[src/rtl/adc_push_sequencer.sv]
// Buffers raw 16-bit converter samples in a FIFO and pushes them to the correlator
// bank as one-cycle PushADC strobes, paced by a programmable gap and held off during bus writes.
module adc_push_sequencer #(
   parameter int          DEPTH = 16,
   parameter int          AW    = 4,
   parameter logic [31:0] BASE  = 32'hFE000200
) (
   input  logic        clk,
   input  logic        rst,
   input  logic [31:0] addr,
   input  logic [31:0] Wdata,
   input  logic        write,
   input  logic        read,
   output logic [31:0] Rdata,
   input  logic [15:0] SampleIn,
   input  logic        SampleValid,
   output logic        SampleReady,
   output logic [15:0] ADC,
   output logic        PushADC
);

   localparam logic [AW:0] FULL_COUNT = (AW+1)'(DEPTH);

   logic [15:0]   mem_r [DEPTH];
   logic [AW-1:0] wr_ptr_r, rd_ptr_r;
   logic [AW:0]   count_r;
   logic          enable_r, convert_r, overflow_r;
   logic [7:0]    gap_r, gapcnt_r;
   logic [31:0]   drop_cnt_r, push_cnt_r;

   logic ctrl_wr_s, flush_s, fifo_full_s, fifo_empty_s, push_in_s, drop_s, pop_s;
   logic [15:0] head_s;

   // Bus decode and FIFO handshake qualifiers; a write anywhere on the bus blocks the pop
   always_comb begin
      ctrl_wr_s    = write && (addr == BASE);
      flush_s      = ctrl_wr_s && Wdata[1];
      fifo_full_s  = (count_r == FULL_COUNT);
      fifo_empty_s = (count_r == {(AW+1){1'b0}});
      push_in_s    = SampleValid && !fifo_full_s && !flush_s;
      drop_s       = SampleValid && (fifo_full_s || flush_s);
      pop_s        = enable_r && !fifo_empty_s && (gapcnt_r == 8'd0) && !write && !flush_s;
      head_s       = mem_r[rd_ptr_r];
   end

   assign SampleReady = !fifo_full_s;

   // Sample storage; contents are only meaningful under count, so no reset is needed
   always_ff @(posedge clk) begin
      if (push_in_s) begin
         mem_r[wr_ptr_r] <= SampleIn;
      end
   end

   // FIFO pointers and fill count
   always_ff @(posedge clk or posedge rst) begin
      if (rst) begin
         wr_ptr_r <= {AW{1'b0}};
         rd_ptr_r <= {AW{1'b0}};
         count_r  <= {(AW+1){1'b0}};
      end else if (flush_s) begin
         wr_ptr_r <= {AW{1'b0}};
         rd_ptr_r <= {AW{1'b0}};
         count_r  <= {(AW+1){1'b0}};
      end else begin
         if (push_in_s) wr_ptr_r <= wr_ptr_r + 1'b1;
         if (pop_s)     rd_ptr_r <= rd_ptr_r + 1'b1;
         case ({push_in_s, pop_s})
            2'b10:   count_r <= count_r + 1'b1;
            2'b01:   count_r <= count_r - 1'b1;
            default: count_r <= count_r;
         endcase
      end
   end

   // Output stage, pacing counter and push counter
   always_ff @(posedge clk or posedge rst) begin
      if (rst) begin
         ADC        <= 16'h0000;
         PushADC    <= 1'b0;
         gapcnt_r   <= 8'd0;
         push_cnt_r <= 32'd0;
      end else begin
         PushADC <= pop_s;
         if (pop_s) begin
            ADC <= convert_r ? {~head_s[15], head_s[14:0]} : head_s;
         end
         if (flush_s)                 gapcnt_r <= 8'd0;
         else if (pop_s)              gapcnt_r <= gap_r;
         else if (gapcnt_r != 8'd0)   gapcnt_r <= gapcnt_r - 8'd1;
         // pops never coincide with bus writes, so load and increment cannot collide
         if (write && (addr == BASE + 32'h10)) push_cnt_r <= Wdata;
         else if (pop_s)                       push_cnt_r <= push_cnt_r + 32'd1;
      end
   end

   // Control registers, drop counter and sticky overflow
   always_ff @(posedge clk or posedge rst) begin
      if (rst) begin
         enable_r   <= 1'b0;
         convert_r  <= 1'b0;
         gap_r      <= 8'd0;
         drop_cnt_r <= 32'd0;
         overflow_r <= 1'b0;
      end else begin
         if (ctrl_wr_s) begin
            enable_r  <= Wdata[0];
            convert_r <= Wdata[2];
         end
         if (write && (addr == BASE + 32'h4)) gap_r <= Wdata[7:0];
         // a drop landing on the clearing write is still counted
         if (write && (addr == BASE + 32'hC)) begin
            drop_cnt_r <= drop_s ? 32'd1 : 32'd0;
            overflow_r <= drop_s;
         end else if (drop_s) begin
            if (drop_cnt_r != 32'hFFFFFFFF) drop_cnt_r <= drop_cnt_r + 32'd1;
            overflow_r <= 1'b1;
         end
      end
   end

   // Register read mux
   always_comb begin
      Rdata = 32'h0000_0000;
      if (!rst && read) begin
         case (addr)
            BASE:          Rdata = {29'd0, convert_r, 1'b0, enable_r};
            BASE + 32'h4:  Rdata = {24'd0, gap_r};
            BASE + 32'h8:  Rdata = {20'd0, overflow_r, fifo_full_s, fifo_empty_s, 9'(count_r)};
            BASE + 32'hC:  Rdata = drop_cnt_r;
            BASE + 32'h10: Rdata = push_cnt_r;
            default:       Rdata = 32'h0000_0000;
         endcase
      end else begin
         Rdata = 32'h0000_0000;
      end
   end

endmodule

[config.mk]
export PLATFORM = asap7
export DESIGN_NAME = adc_push_sequencer
export DESIGN_NICKNAME = d
export VERILOG_FILES = /design/src/rtl/adc_push_sequencer.sv
export SDC_FILE = /design/constraint.sdc
export NUM_CORES = 1
export LEC_CHECK = 0
export BUFFER_PORTS_ARGS = -buffer_cell BUFx3_ASAP7_75t_R
export CELL_PAD_IN_SITES_DETAIL_PLACEMENT = 1
export CELL_PAD_IN_SITES_GLOBAL_PLACEMENT = 1
export CORE_MARGIN = 1
export CORE_UTILIZATION = 25
export CORNER = TC
export CTS_CLUSTER_DIAMETER = 40
export DETAILED_ROUTE_END_ITERATION = 10
export GPL_TIMING_DRIVEN = 0
export PLACE_DENSITY_LB_ADDON = 0.1
export SYNTH_ARGS = -nofsm -noshare
export SYNTH_HDL_FRONTEND = slang
export SYNTH_SLANG_ARGS = --single-unit
[constraint.sdc]
# times in ps, capacitances in fF
create_clock -name clk -period 510 [get_ports clk]
set_input_delay 25.5 -clock clk [delete_from_list [all_inputs] [get_ports clk]]
set_output_delay 25.5 -clock clk [all_outputs]
set_load 2 [all_outputs]
# Yosys cells after proc, flatten, opt, wreduce, memory -nomap -nowiden
# Memories as Yosys holds them, arrays and structs flattened.
# Cells that the tools add are included.
[classes]
mux = 22
n_eq_ne = 9
addsub = 7
n_bitwise = 1
n_reduce_logical = 30
[ops]
columns = ["operator", "n"]
rows = [
  ["two-way mux 32 bit", 6],
  ["== test 32 bit, second input constant", 5],
  ["one-hot mux 32 bit (5 select lines)", 1],
  ["adder 32 x 1 -> 32 bit, second input constant", 2],
  ["!= test 32 bit, second input constant", 1],
  ["two-way mux 8 bit", 3],
  ["two-way mux 16 bit", 1],
  ["two-way mux 4 bit", 4],
  ["logical AND 1 bit", 13],
  ["one-hot mux 5 bit (2 select lines)", 1],
  ["nonzero test 2 bit", 5],
  ["adder 4 x 1 -> 4 bit, second input constant", 2],
  ["zero test 8 bit", 1],
  ["nonzero test 8 bit", 1],
  ["subtractor 8 x 1 -> 8 bit, second input constant", 1],
  ["nonzero test 3 bit", 2],
  ["adder 5 x 1 -> 5 bit, second input constant", 1],
  ["== test 5 bit, second input constant", 1],
  ["zero test 1 bit", 5],
  ["zero test 5 bit", 1],
  ["two-way mux 1 bit", 5],
  ["two-way mux 5 bit", 1],
  ["subtractor 5 x 1 -> 5 bit, second input constant", 1],
  ["== test 2 x 1 -> 1 bit, second input constant", 1],
  ["4 further kinds", 4],
]
[totals]
mem_bits_rw = 256
output_inout_bits = 50
n_memories = 1
input_bits = 85
regBits = 113
elab_cells = 82
[mem_list]
columns = ["name", "depth", "word_bits", "read_ports", "rd_clocked_by_memory_dff", "wr", "line_no", "source"]
rows = [
  ["mem_r", 16, 16, 1, 0, 1, "24", "logic [15:0] mem_r [DEPTH];"],
]

# Depth between registers and ports, before layout
# Gate-level depths: netlist (run 1).
[logic_depth]
word_depth = 9
ltp_mapped = 13
depth_no_buf = 11

# Worst setup path after synthesis (run 1)
# OpenSTA, ideal clock, no wires.
[synth_path]
path_kind = "register to register"
start = "reg count_r[0]"
end = "reg count_r[3]"
stages_incl_launch_ff = 13
setup_slack_ps = 13.4
required_ps = 483.6
setup_ps = 26.4
synth_period_minus_slack_ps = 496.6
path_buffers = 1
arrival_time_ps = 470.3
path_cell_list = "DFFASRHQNx1 > AND4x2 > AOI211x1 > NAND3x1 > INVx1 > BUFx3 > NAND2x1 > FAx1 > FAx1 > AND3x1 > AO21x1 > AOI21x1 > OAI22x1"
[synth_between]
elab_chain_cells = 9
word_cells_on_any_way = 17
classes_between = "2 x add/sub; 3 x eq/ne; 2 x mux; 10 x reduce/logical"
[synth_lines]
columns = ["element", "line_no", "source"]
rows = [
  ["start: declaration", "26", "logic [AW:0] count_r;"],
  ["start signal: assignment", "60", "count_r <= {(AW+1){1'b0}};"],
  ["start signal: assignment", "64", "count_r <= {(AW+1){1'b0}};"],
  ["start signal: assignment", "69", "2'b10: count_r <= count_r + 1'b1;"],
  ["zero test 5 bit *", "39", "fifo_empty_s = (count_r == {(AW+1){1'b0}});"],
  ["zero test 1 bit *", "42", "pop_s = enable_r && !fifo_empty_s && (gapcnt_r == 8'd0) && !write && !flush_s;"],
  ["logical AND 1 bit * (4 in a row)", "42", ""],
  ["named net pop_s", "31", "logic ctrl_wr_s, flush_s, fifo_full_s, fifo_empty_s, push_in_s, drop_s, pop_s;"],
  ["== test 2 x 1 -> 1 bit / == test 2 bit (equally long branches)", "68", "case ({push_in_s, pop_s})"],
  ["one-hot mux 5 bit (2 select lines)", "68", ""],
  ["two-way mux 5 bit", "61", "end else if (flush_s) begin"],
]
# Mark *: on every way through the listed nets, which the timed path passes. The rest lies on a longest branch.
# A chain may end at the register's enable or synchronous reset.

# Worst setup path in the final report (run 1)
[layout_path]
start = "reg gapcnt_r[0]"
end = "reg count_r[4]"
[layout_between]
elab_chain_cells = 7
word_cells_on_any_way = 9
classes_between = "2 x eq/ne; 2 x mux; 5 x reduce/logical"
[layout_lines]
columns = ["element", "line_no", "source"]
rows = [
  ["start: declaration", "28", "logic [7:0] gap_r, gapcnt_r;"],
  ["start signal: assignment", "89", "else if (pop_s) gapcnt_r <= gap_r;"],
  ["start signal: assignment", "90", "else if (gapcnt_r != 8'd0) gapcnt_r <= gapcnt_r - 8'd1;"],
  ["zero test 8 bit *", "42", ""],
  ["logical AND 1 bit * (3 in a row)", "42", ""],
  ["named net pop_s", "31", ""],
  ["== test 2 x 1 -> 1 bit / == test 2 bit (equally long branches)", "68", ""],
  ["one-hot mux 5 bit (2 select lines)", "68", ""],
  ["two-way mux 5 bit", "61", ""],
  ["end signal: assignment", "60", ""],
  ["end signal: assignment", "69", ""],
  ["end signal: assignment", "70", "2'b01: count_r <= count_r - 1'b1;"],
]
# Marked as above.

==> results of run 1 <==
[power by group through the flow]
stage | Clock [mW] | Sequential (mW) | Combinational [mW]
after floorplan | 0 | 1.76 | 1.37
after global placement | 0 | 1.79 | 1.66
after detailed placement | 0 | 1.79 | 1.67
after CTS | 0.763 | 1.77 | 1.73
after global routing | 0.791 | 1.78 | 1.83
final | 0.750 | 1.76 | 1.74
[metrics by stage]
step	power (mW)	util, %	setup WS, ps
after floorplan	3.13	-	13.4
after global placement	3.45	27.5	-87.3
after detailed placement	3.46	27.6	-89.7
after CTS	4.26	29.9	3.58
after global routing	4.40	29.9	7.70
final	4.25	29.9	22.2
[flip-flops by register name, summed over array words and instances (netlist names)]
signal / cells
ADC: 16
enable_r: 1
PushADC: 1
mem_r: 256
wr_ptr_r: 4
gap_r: 8
count_r: 5
rd_ptr_r: 4
drop_cnt_r: 32
convert_r: 1
overflow_r: 1
push_cnt_r: 32
gapcnt_r: 8
[final cells by class]
type | count | area, µm²
clock buffers | 35 | 9.33
tie cells | 113 | 4.94
plain buffers | 176 | 13.6
inverters | 227 | 9.99
flip-flops and latches | 369 | 117
repair buffers | 341 | 27.7
well taps | 311 | 9.07
clock inverters | 11 | 1.33
fillers | 6222 | 792
multi-input cells | 1466 | 145
[timing repair]
| action | CTS | global route |
|---|---|---|
| setup endpoints to repair | 4 | 2 |
| setup buffers | 3 | 6 |
| resized for setup | 1 | 2 |
| endpoints found under the hold margin | 338 | 2 |
| pin swaps | 1 | 2 |
| hold buffers | 195 | 2 |
[routing by layer]
layer  GRT usage, %  vias to the layer above  part of all wire [%]
M7                0                        -                     0
M6                0                        0                     0
M5             1.11                        2                   1.6
M4             1.48                      118                   5.8
M3             18.4                     1064                    45
M2             25.9                    13800                    47
M1                -                     8495                     -
[critical path, delay by kind of cell, from the launching register on]
family / cells / cell delay (ps)
simple gates: 7 / 210
buf+inv: 4 / 111
flops: 1 / 74
fa+ha+maj: 1 / 44
compound gates: 1 / 19
[cells by family after synthesis]
group	after synthesis	synth area share, %
compound gates	640	23.9
xor+xnor	14	0.786
fa+ha+maj	2	0.143
buf+inv	403	8.22
flops	369	41.1
other cells	1	0.0153
simple gates	810	25.8
[final timing paths]
check / from / to / slack [ps]
max: gapcnt_r[0] / count_r[4] / 22
min in group asynchronous: rst / push_cnt_r[9] / 24
max in group asynchronous: rst / push_cnt_r[23] / 429
max reg2reg: gapcnt_r[0] / count_r[4] / 22
min: Wdata[2] / convert_r / 7
min reg2reg: overflow_r / overflow_r / 57
[cell usage in the layout (no fill, tap or decap), types with 4 or more instances in the layout]
| cell | n |
|---|---|
| BUFx3_ASAP7_75t_R | 153 |
| OA211x2_ASAP7_75t_R | 149 |
| OA22x2_ASAP7_75t_R | 29 |
| AO21x1_ASAP7_75t_R | 276 |
| XNOR2x2_ASAP7_75t_R | 13 |
| NOR3x1_ASAP7_75t_R | 7 |
| NOR2x1_ASAP7_75t_R | 248 |
| BUFx10_ASAP7_75t_R | 4 |
| AND2x2_ASAP7_75t_R | 45 |
| AND5x1_ASAP7_75t_R | 10 |
| AOI21x1_ASAP7_75t_R | 23 |
| OAI21x1_ASAP7_75t_R | 17 |
| TIEHIx1_ASAP7_75t_R | 113 |
| AND4x1_ASAP7_75t_R | 36 |
| OA21x2_ASAP7_75t_R | 91 |
| AO32x1_ASAP7_75t_R | 12 |
| DFFASRHQNx1_ASAP7_75t_R | 113 |
| BUFx2_ASAP7_75t_R | 352 |
| BUFx16f_ASAP7_75t_R | 22 |
| OR4x1_ASAP7_75t_R | 37 |
| OR3x1_ASAP7_75t_R | 113 |
| DFFHQNx1_ASAP7_75t_R | 256 |
| AND3x1_ASAP7_75t_R | 53 |
| INVx1_ASAP7_75t_R | 225 |
| OAI22x1_ASAP7_75t_R | 5 |
| AOI211x1_ASAP7_75t_R | 23 |
| OR2x2_ASAP7_75t_R | 43 |
| OR5x1_ASAP7_75t_R | 15 |
| OA222x2_ASAP7_75t_R | 8 |
| AND4x2_ASAP7_75t_R | 8 |
| NAND2x1_ASAP7_75t_R | 188 |
| BUFx4f_ASAP7_75t_R | 13 |
==> metrics.log, run 1 <==
[metrics] Worst Tran Pin Value: 121 ps
[metrics] Vert. Die Dim: 35.8 µm
[metrics] I/O pin count: 135
[metrics] Clock Tree Buf Depth: 3
[metrics] Rel. slew slack: 62.1%
[metrics] Tmin final: 488 ps
[metrics] count of placed standard cells in the final layout, fillers left out: 3049
[metrics] cell area after technology mapping: 286 µm²
[metrics] P_sw: 1.47 mW
[metrics] max frequency: 2.05 GHz
[metrics] result of the run: completed
[metrics] most repeated library cell on the critical path: AND3x1_ASAP7_75t_R
[metrics] library cell occupying the most area in the post-synthesis netlist: DFFHQNx1_ASAP7_75t_R
[metrics] maximum vdd drop: 3690 µV
[metrics] Slowest-stage cell, CP: DFFASRHQNx1_ASAP7_75t_R
[metrics] total wire length after detailed routing: 10600 µm
[metrics] vias post-DR: 23500
[metrics] via density per instance: 7.69
[metrics] routed length per instance: 3.46 µm
[metrics] synthesized instance count: 2239
[metrics] M4 routed WL: 615 µm
[metrics] peak per-stage delay on the critical path: 74 ps
[metrics] Post-synth ARST share: 30.6%
[metrics] leading post-synthesis cells by instance count: AO21x1_ASAP7_75t_R, DFFHQNx1_ASAP7_75t_R, NOR2x1_ASAP7_75t_R
[metrics] buffer cell driving the clock tree root: BUFx8_ASAP7_75t_R
[metrics] area enclosed by the die boundary: 1280 µm²
[metrics] Area growth, synth to finish: 18.4%
[metrics] main area contributors after synthesis: DFFHQNx1_ASAP7_75t_R, DFFASRHQNx1_ASAP7_75t_R, AO21x1_ASAP7_75t_R
[metrics] global-route wire length before repair: 14600 µm
[metrics] period utilisation layout: 95.6%
[metrics] clock edge transition at the registers on the reported setup and hold paths: 16 ps
[metrics] number of search-and-repair iterations in the first detailed-routing pass: 4
[metrics] number of standard-cell rows in the floorplan: 124
[metrics] part of the total power dissipated in the clock network: 17.6%
[metrics] Floorplan Core Area: 1130 µm²
[metrics] total count of hold-check failures in the final report: 0
[metrics] M3 WL post-DR: 4800 µm
[metrics] Die Span X: 35.8 µm
[metrics] total non-filler cell area in the finished layout: 338 µm²
[metrics] Ant. Diodes: 0
[metrics] element type at the critical path end: register
[metrics] final count of pins violating max slew: 0
[metrics] Internal Dissipation: 2.78 mW
[metrics] cell-by-cell listing of the critical path: AND5x1, AND3x1, BUFx2, NAND3x2, INVx2, BUFx4f, NAND2x1, FAx1, INVx1, OR4x1, AOI21x1, OR3x1, AND3x1
[metrics] worst hold-check path type: input pin to register
[metrics] Final Wtd Congestion: 0.595
[metrics] number of design rule violations left after detail routing: 0
[metrics] standard cell area after detailed placement: 312 µm²
[metrics] most used standard cell by instance count after synthesis: AO21x1_ASAP7_75t_R
[metrics] number of cell instances on the worst register-to-register path: 13
[metrics] Hold WS: 7.48 ps
[metrics] sequential cell area fraction in the yosys report: 41.1%
[metrics] Synth Flop Type: DFFHQNx1_ASAP7_75t_R
[metrics] Worst EP arrival: 568 ps
[metrics] number of instances on the worst hold path: 5
[metrics] global route total overflow: 0
[metrics] post-synthesis register bit count: 369
[metrics] Worst Setup Path Type: register to register
[metrics] # Max-Cap Violations: 0
[metrics] largest driver fanout on the critical path: 10
[metrics] total number of yosys warnings: 1
[metrics] Post-DRT Antenna Nets: 0
[metrics] Yosys cell types: 40
[metrics] TritonCTS clock tree: built
[metrics] WL M2: 4970 µm
[metrics] port bufs: 133
[metrics] starting density of the core: 25.3%
[metrics] share of total power in sequential cells: 41.4%
[metrics] power density normalized to cell area: 12600 nW/µm²
[metrics] GRT Util Overall: 9.62%
[metrics] vias in the first global route: 20800
[metrics] Syn Area/Cell: 0.128 µm²
[metrics] Initial DRC Count: 467
[metrics] post-synth top area share: 26.1%
[metrics] Post-layout nets: 2806
[metrics] latest clock arrival within the worst-skew pair: 104 ps
[metrics] post-detailed-placement half-perimeter wirelength: 7680 µm
[metrics] pin count of the biggest net entering global routing: 54
[metrics] share of layout cells above drive strength 1: 35.0%
[metrics] number of H-tree levels: 1
[metrics] TritonCTS Buffers: 25
[metrics] setup-violating endpoint count in the final report: 0
[metrics] relative contribution of combinational cells to total power: 40.9%
[metrics] final setup TNS: 0 ps
[metrics] # clock sinks: 369
[metrics] RSZ-0062 raised after global routing: no
[metrics] leakage component of the power: 287 nW
[metrics] placed cell count: 2797
[metrics] startpoint kind of the worst setup timing path: register
[metrics] final clock skew: 12.2 ps
[metrics] required time of the worst setup path: 590 ps
[metrics] Switching Share: 34.6%
Note: power is estimated with default switching activity, not from simulation.
==> run 2, diff against run 1 <==
CELL_PAD_IN_SITES_DETAIL_PLACEMENT = not set   (was 1)
CELL_PAD_IN_SITES_GLOBAL_PLACEMENT = not set   (was 1)
PLACE_DENSITY_LB_ADDON = not set   (was 0.1)
==> metrics.log, run 2 (same netlist as run 1, synthesis figures left out) <==
[metrics] required time of the worst setup path: 586 ps (-4 ps)
[metrics] commonest cells after routing, fill and taps aside: BUFx2_ASAP7_75t_R, AO21x1_ASAP7_75t_R, DFFHQNx1_ASAP7_75t_R
[metrics] post-layout utilization of the core: 29.8% (-0.12 points)
[metrics] largest registers: mem_r x256, drop_cnt_r x32, push_cnt_r x32
[metrics] Tmin final: 496 ps (+8.23 ps)
[metrics] element type at the critical path end: register
[metrics] Initial DRC Count: 535 (+15%)
[metrics] total wire length after detailed routing: 8350 µm (-21%)
[metrics] largest driver fanout on the critical path: 10 (unchanged)
[metrics] Worst EP arrival: 572 ps (+4 ps)
[metrics] post-detailed-placement half-perimeter wirelength: 6140 µm (-20%)
[metrics] startpoint kind of the worst setup timing path: register
[metrics] result of the run: completed
[metrics] count of placed standard cells in the final layout, fillers left out: 3031 (-0.59%)
[metrics] worst hold-check path type: input pin to register
[metrics] standard cell area after detailed placement: 312 µm² (about the same)
[metrics] number of H-tree levels: 1 (unchanged)
[metrics] via density per instance: 7.51 (-2.4%)
[metrics] global route total overflow: 0 (unchanged)
[metrics] post-placement worst setup slack: -57.4 ps (+32.3 ps)
[metrics] Floorplan Core Area: 1130 µm² (unchanged)
[metrics] period utilisation layout: 97.3% (+1.6 points)
[metrics] global-route wire length before repair: 12100 µm (-17%)
[metrics] port bufs: 133 (unchanged)
[metrics] vias post-DR: 22800 (-3.0%)
[metrics] total count of hold-check failures in the final report: 0 (unchanged)
[metrics] crit path buf inv count: 2 (-2)
[metrics] peak per-stage delay on the critical path: 82 ps (+9 ps)
[metrics] Post-DRT Antenna Nets: 0 (unchanged)
[metrics] GRT Util Overall: 7.58% (-2.0 points)
[metrics] leakage component of the power: 285 nW (-0.83%)
[metrics] Slowest-stage cell, CP: DFFASRHQNx1_ASAP7_75t_R
[metrics] I/O pin count: 135 (unchanged)
[metrics] TritonCTS Buffers: 24 (-4.0%)
[metrics] Area growth, synth to finish: 17.9%
[metrics] clock edge transition at the registers on the reported setup and hold paths: 18 ps (+2 ps)
[metrics] number of search-and-repair iterations in the first detailed-routing pass: 4 (unchanged)
[metrics] Post-layout nets: 2789 (-0.61%)
[metrics] Clock Tree Buf Depth: 3 (unchanged)
[metrics] number of design rule violations left after detail routing: 0 (unchanged)
[metrics] final count of pins violating max slew: 0 (unchanged)
[metrics] min setup slack post-route: 14.0 ps (-8.23 ps)
[metrics] number of flip-flops under the largest register name: 256 (unchanged)
[metrics] routed length per instance: 2.76 µm (-20%)
[metrics] max frequency: 2.02 GHz (-1.7%)
[metrics] # Max-Cap Violations: 0 (unchanged)
[metrics] RSZ-0062 raised after global routing: yes
[metrics] setup-violating endpoint count in the final report: 0 (unchanged)
[metrics] starting density of the core: 25.3% (unchanged)
[metrics] Hold WS: 6.58 ps (-0.904 ps)
[metrics] Die Span X: 35.8 µm (unchanged)
[metrics] area enclosed by the die boundary: 1280 µm² (unchanged)
[metrics] Ant. Diodes: 0 (unchanged)
[metrics] most frequent standard cell in the layout excluding fill and tap cells: BUFx2_ASAP7_75t_R
[metrics] vias in the first global route: 19600 (-5.9%)
[metrics] pin count of the biggest net entering global routing: 55 (+1.9%)
[metrics] number of standard-cell rows in the floorplan: 124 (unchanged)
[metrics] kind of cell with the highest combined delay on the critical path: simple AND/OR/NAND/NOR gates
[metrics] Worst Tran Pin Value: 121 ps (+0.0332 ps)
[metrics] placed cell count: 2797 (unchanged)
[metrics] latest clock arrival within the worst-skew pair: 104 ps (about the same)
[metrics] final clock skew: 12.7 ps (+0.448 ps)
[metrics] final-layout fill cell count: 5176 (-17%)
[metrics] # clock sinks: 369 (unchanged)
[metrics] Rel. slew slack: 62.1% (about the same)
[metrics] Worst Setup Path Type: register to register
[metrics] buffer cell driving the clock tree root: BUFx8_ASAP7_75t_R
[metrics] power density normalized to cell area: 12300 nW/µm² (-1.9%)
[metrics] total non-filler cell area in the finished layout: 337 µm² (-0.41%)
[metrics] TritonCTS clock tree: built
[metrics] Vert. Die Dim: 35.8 µm (unchanged)
[metrics] cell-by-cell listing of the critical path: AND4x2, AOI211x1, NAND3x2, INVx2, BUFx3, NAND2x1, FAx1, FAx1, NOR2x1, AOI211x1, AOI21x1, OAI22x1
[metrics] share of layout cells above drive strength 1: 34.6% (-0.43 points)
[metrics] Top reg by flops: mem_r
[metrics] Final Wtd Congestion: 0.584 (-1.8%)
[metrics] maximum vdd drop: 5550 µV (+50%)
run 2: worst register-to-register path, stage by stage (launching register included):
cell and delay [ps]:
DFFASRHQNx1_ASAP7_75t_R 82, AND4x2_ASAP7_75t_R 54, AOI211x1_ASAP7_75t_R 40, NAND3x2_ASAP7_75t_R 50, INVx2_ASAP7_75t_R 23, BUFx3_ASAP7_75t_R 36
NAND2x1_ASAP7_75t_R 27, FAx1_ASAP7_75t_R 34, FAx1_ASAP7_75t_R 48, NOR2x1_ASAP7_75t_R 29, AOI211x1_ASAP7_75t_R 22, AOI21x1_ASAP7_75t_R 14
OAI22x1_ASAP7_75t_R 16
run 2: worst paths after layout:
check,start,end,slack [ps],depth (start not counted)
max,count_r[2],count_r[3],14,12
min,SampleValid,drop_cnt_r[16],7,5
max reg2reg,count_r[2],count_r[3],14,12
min reg2reg,overflow_r,overflow_r,60,1
max in group asynchronous,rst,push_cnt_r[4],422,7
min in group asynchronous,rst,push_cnt_r[15],17,7
run 2: stage by stage:
step	TNS [ps]	total power, mW
after floorplan	0	3.13
after global placement	-136	3.39
after detailed placement	-138	3.39
after CTS	0	4.15
after global routing	-5.51	4.28
final	0	4.16
run 2: metal layers:
| layer | track usage (%) | vias to the layer above | routed length, µm |
|---|---|---|---|
| M7 | 0 | - | 0 |
| M2 | 19.0 | 12800 | 3410 |
| M5 | 1.05 | 2 | 171 |
| M4 | 1.59 | 102 | 872 |
| M1 | - | 8460 | - |
| M3 | 15.1 | 1396 | 3900 |
| M6 | 0 | 0 | 0 |
run 2: area by class of cell:
class | count | area, µm² | share of cell area (%)
Tie cell | 113 | 4.94 | 1.47
Buffer | 176 | 13.6 | 4.03
Clock inverter | 14 | 2.26 | 0.671
Tap cell | 311 | 9.07 | 2.69
Multi-Input combinational cell | 1466 | 145 | 43.0
Clock buffer | 30 | 8.41 | 2.50
Sequential cell | 369 | 117 | 34.9
Inverter | 227 | 9.99 | 2.97
Timing Repair Buffer | 325 | 26.3 | 7.80
run 2: power by group:
part / leakage (nW) / total (mW) / internal (mW) / switching (mW)
Combinational: 191 / 1.68 / 0.903 / 0.781
Sequential: 79.0 / 1.75 / 1.48 / 0.279
Clock: 15.2 / 0.718 / 0.368 / 0.350
run 2: repair_timing:
| action | CTS | global route |
|---|---|---|
| setup buffers | 2 | 1 |
| hold endpoints to repair | 407 | 0 |
| endpoints found under the setup margin | 4 | 3 |
| gates resized for setup | 1 | 2 |
| pin swaps | 1 | 1 |
| hold buffers | 187 | 0 |
==> run 3, diff against run 2 <==
MAX_ROUTING_LAYER = M5   (was not set)
clock period = 496 ps   (was 510 ps; I/O delays follow)
==> metrics.log, run 3 (same netlist as run 1, synthesis figures left out) <==
[metrics] I/O pin count: 135 (unchanged)
[metrics] largest registers: mem_r x256, drop_cnt_r x32, push_cnt_r x32
[metrics] startpoint kind of the worst setup timing path: register
[metrics] clock edge transition at the registers on the reported setup and hold paths: 17 ps (about the same)
[metrics] TritonCTS clock tree: built
[metrics] number of flip-flops under the largest register name: 256 (unchanged)
[metrics] total wire length after detailed routing: 8480 µm (+1.5%)
[metrics] routed length per instance: 2.81 µm (+1.9%)
[metrics] Area growth, synth to finish: 17.6%
[metrics] min setup slack post-route: 20.1 ps (+6.09 ps)
[metrics] Worst Tran Pin Value: 134 ps (+12.4 ps)
[metrics] Rel. slew slack: 58.3% (-3.9 points)
[metrics] number of cell instances on the worst register-to-register path: 13 (+1)
[metrics] endpoint of the worst-slack reg-to-reg timing path: count_r[3]
[metrics] number of design rule violations left after detail routing: 0 (unchanged)
[metrics] worst hold-check path type: input pin to register
[metrics] most frequent standard cell in the layout excluding fill and tap cells: BUFx2_ASAP7_75t_R
[metrics] commonest cells after routing, fill and taps aside: BUFx2_ASAP7_75t_R, AO21x1_ASAP7_75t_R, DFFHQNx1_ASAP7_75t_R
[metrics] Power Total: 4.27 mW (+2.7%)
[metrics] setup-violating endpoint count in the final report: 0 (unchanged)
[metrics] via density per instance: 7.56 (+0.64%)
[metrics] area enclosed by the die boundary: 1280 µm² (unchanged)
[metrics] latest clock arrival within the worst-skew pair: 95 ps (-9 ps)
[metrics] GRT busiest layer: M2
[metrics] Worst Setup Path Type: register to register
[metrics] final-layout fill cell count: 5105 (-1.4%)
[metrics] Top reg by flops: mem_r
[metrics] leakage component of the power: 284 nW (-0.11%)
[metrics] GRT Util Overall: 9.98% (+2.4 points)
[metrics] number of standard-cell rows in the floorplan: 124 (unchanged)
[metrics] beginning of the worst hold path: SampleIn[15]
[metrics] starting density of the core: 25.3% (unchanged)
[metrics] routing usage on M4: 1.70% (+0.11 points)
[metrics] port bufs: 133 (unchanged)
[metrics] max frequency: 2.10 GHz (+4.2%)
[metrics] post-placement worst setup slack: -64.8 ps (-7.38 ps)
[metrics] TritonCTS Buffers: 23 (-4.2%)
[metrics] share of layout cells above drive strength 1: 34.3% (-0.28 points)
[metrics] global route total overflow: 0 (unchanged)
[metrics] start point of the critical path: gapcnt_r[1]
[metrics] M2 Usage GRT: 19.3% (+0.30 points)
[metrics] maximum vdd drop: 3930 µV (-29%)
[metrics] total count of hold-check failures in the final report: 0 (unchanged)
[metrics] buffer cell driving the clock tree root: BUFx8_ASAP7_75t_R
[metrics] number of search-and-repair iterations in the first detailed-routing pass: 4 (unchanged)
[metrics] number of H-tree levels: 1 (unchanged)
[metrics] global-route wire length before repair: 12200 µm (+0.86%)
[metrics] final count of pins violating max slew: 0 (unchanged)
[metrics] GR Layer Usage M3: 15.4% (+0.26 points)
[metrics] final setup TNS: 0 ps (unchanged)
[metrics] power density normalized to cell area: 12700 nW/µm² (+3.0%)
[metrics] RSZ-0062 raised after global routing: no
[metrics] element type at the critical path end: register
[metrics] Die Span X: 35.8 µm (unchanged)
[metrics] internal reg-to-reg setup slack: 20 ps (+6 ps)
[metrics] number of instances on the worst hold path: 4 (-1)
[metrics] Ant. Diodes: 0 (unchanged)
[metrics] source of the worst register-to-register timing path: gapcnt_r[1]
[metrics] vias in the first global route: 19600 (-0.031%)
[metrics] standard cell area after detailed placement: 312 µm² (about the same)
[metrics] post-detailed-placement half-perimeter wirelength: 6130 µm (-0.17%)
[metrics] # clock sinks: 369 (unchanged)
[metrics] Post-DRT Antenna Nets: 0 (unchanged)
[metrics] end point of the most critical hold path: mem_r[0][15]
[metrics] pin count of the biggest net entering global routing: 52 (-5.5%)
[metrics] Post-layout nets: 2781 (-0.29%)
[metrics] Clock Tree Buf Depth: 3 (unchanged)
[metrics] final clock skew: 9.78 ps (-2.91 ps)
[metrics] post-layout utilization of the core: 29.7% (-0.068 points)
[metrics] Initial DRC Count: 498 (-6.9%)
[metrics] largest driver fanout on the critical path: 10 (unchanged)
[metrics] required time of the worst setup path: 564 ps (-22 ps)
[metrics] Floorplan Core Area: 1130 µm² (unchanged)
[metrics] Tmin final: 476 ps (-20.1 ps)
[metrics] # Max-Cap Violations: 0 (unchanged)
[metrics] result of the run: completed
[metrics] vias post-DR: 22800 (+0.31%)
[metrics] Vert. Die Dim: 35.8 µm (unchanged)
[metrics] total non-filler cell area in the finished layout: 336 µm² (-0.23%)
[metrics] Final Wtd Congestion: 0.658 (+13%)
[metrics] Worst EP arrival: 544 ps (-28 ps)
[metrics] period utilisation layout: 95.9% (-1.3 points)
## run 3: cell count changes in the layout (fill, tap and decap cells not counted), sizes merged
cell,previous run,this run
INV,238,232
BUF,531,528
CKINVDC,3,2
## run 3: power breakdown
| group | leakage (nW) | switching, mW | internal (mW) | total [mW] |
|---|---|---|---|---|
| logic | 190 | 0.803 | 0.929 | 1.73 |
| registers | 79.0 | 0.287 | 1.52 | 1.80 |
| clock network | 15.1 | 0.335 | 0.397 | 0.732 |
| total | 284 | 1.43 | 2.84 | 4.27 |
## run 3: worst max path at each step
stage	cells after the start	slack (ps)	endpoint
after floorplan	12	0.8	count_r[3]
after global placement	12	-61	count_r[3]
after detailed placement	12	-65	count_r[3]
after CTS	13	18	count_r[3]
after global routing	12	1	count_r[3]
final	13	20	count_r[3]
## run 3: routing by layer
metal	vias up	routed length (µm)	part of all wire, %
M1	8442	-	-
M2	13000	3510	41
M3	1344	3990	47
M4	96	850	10
M5	0	132	1.6
M6	0	0	0
M7	-	0	0
## run 3: area by class of cell
type | count | area [µm²] | share of cell area [%]
Multi-Input combinational cell | 1466 | 145 | 43.1
Sequential cell | 369 | 117 | 35.0
Timing Repair Buffer | 318 | 25.9 | 7.70
Buffer | 176 | 13.6 | 4.05
Inverter | 227 | 9.97 | 2.97
Clock buffer | 34 | 9.19 | 2.73
Tap cell | 311 | 9.07 | 2.70
Tie cell | 113 | 4.94 | 1.47
Clock inverter | 7 | 1.11 | 0.330
## run 3: critical path: stages (launching register included)
cell and delay (ps):
DFFASRHQNx1_ASAP7_75t_R 72, AND5x1_ASAP7_75t_R 54, AND3x1_ASAP7_75t_R 28, BUFx2_ASAP7_75t_R 38
NAND3x2_ASAP7_75t_R 16, INVx1_ASAP7_75t_R 26, BUFx6f_ASAP7_75t_R 31, NAND2x1_ASAP7_75t_R 17
FAx1_ASAP7_75t_R 39, FAx1_ASAP7_75t_R 45, NOR2x1_ASAP7_75t_R 23, AO21x1_ASAP7_75t_R 24
AOI21x1_ASAP7_75t_R 11, OAI22x1_ASAP7_75t_R 16
## run 3: repair_timing
item	4_1_cts	5_1_grt
setup buffers	2	3
resized for setup	1	0
endpoints found under the hold margin	377	0
hold buffers	178	0
pin swaps	1	1
setup endpoints to repair	4	2
## run 3: per-stage QoR
stage          instances  hold slack, ps
2_1_floorplan       2351            28.2
3_3_place_gp        2795            47.8
3_5_place_dp        2797            46.1
4_1_cts             3018           0.414
5_1_grt             3021           0.221
6_report            3021            4.40
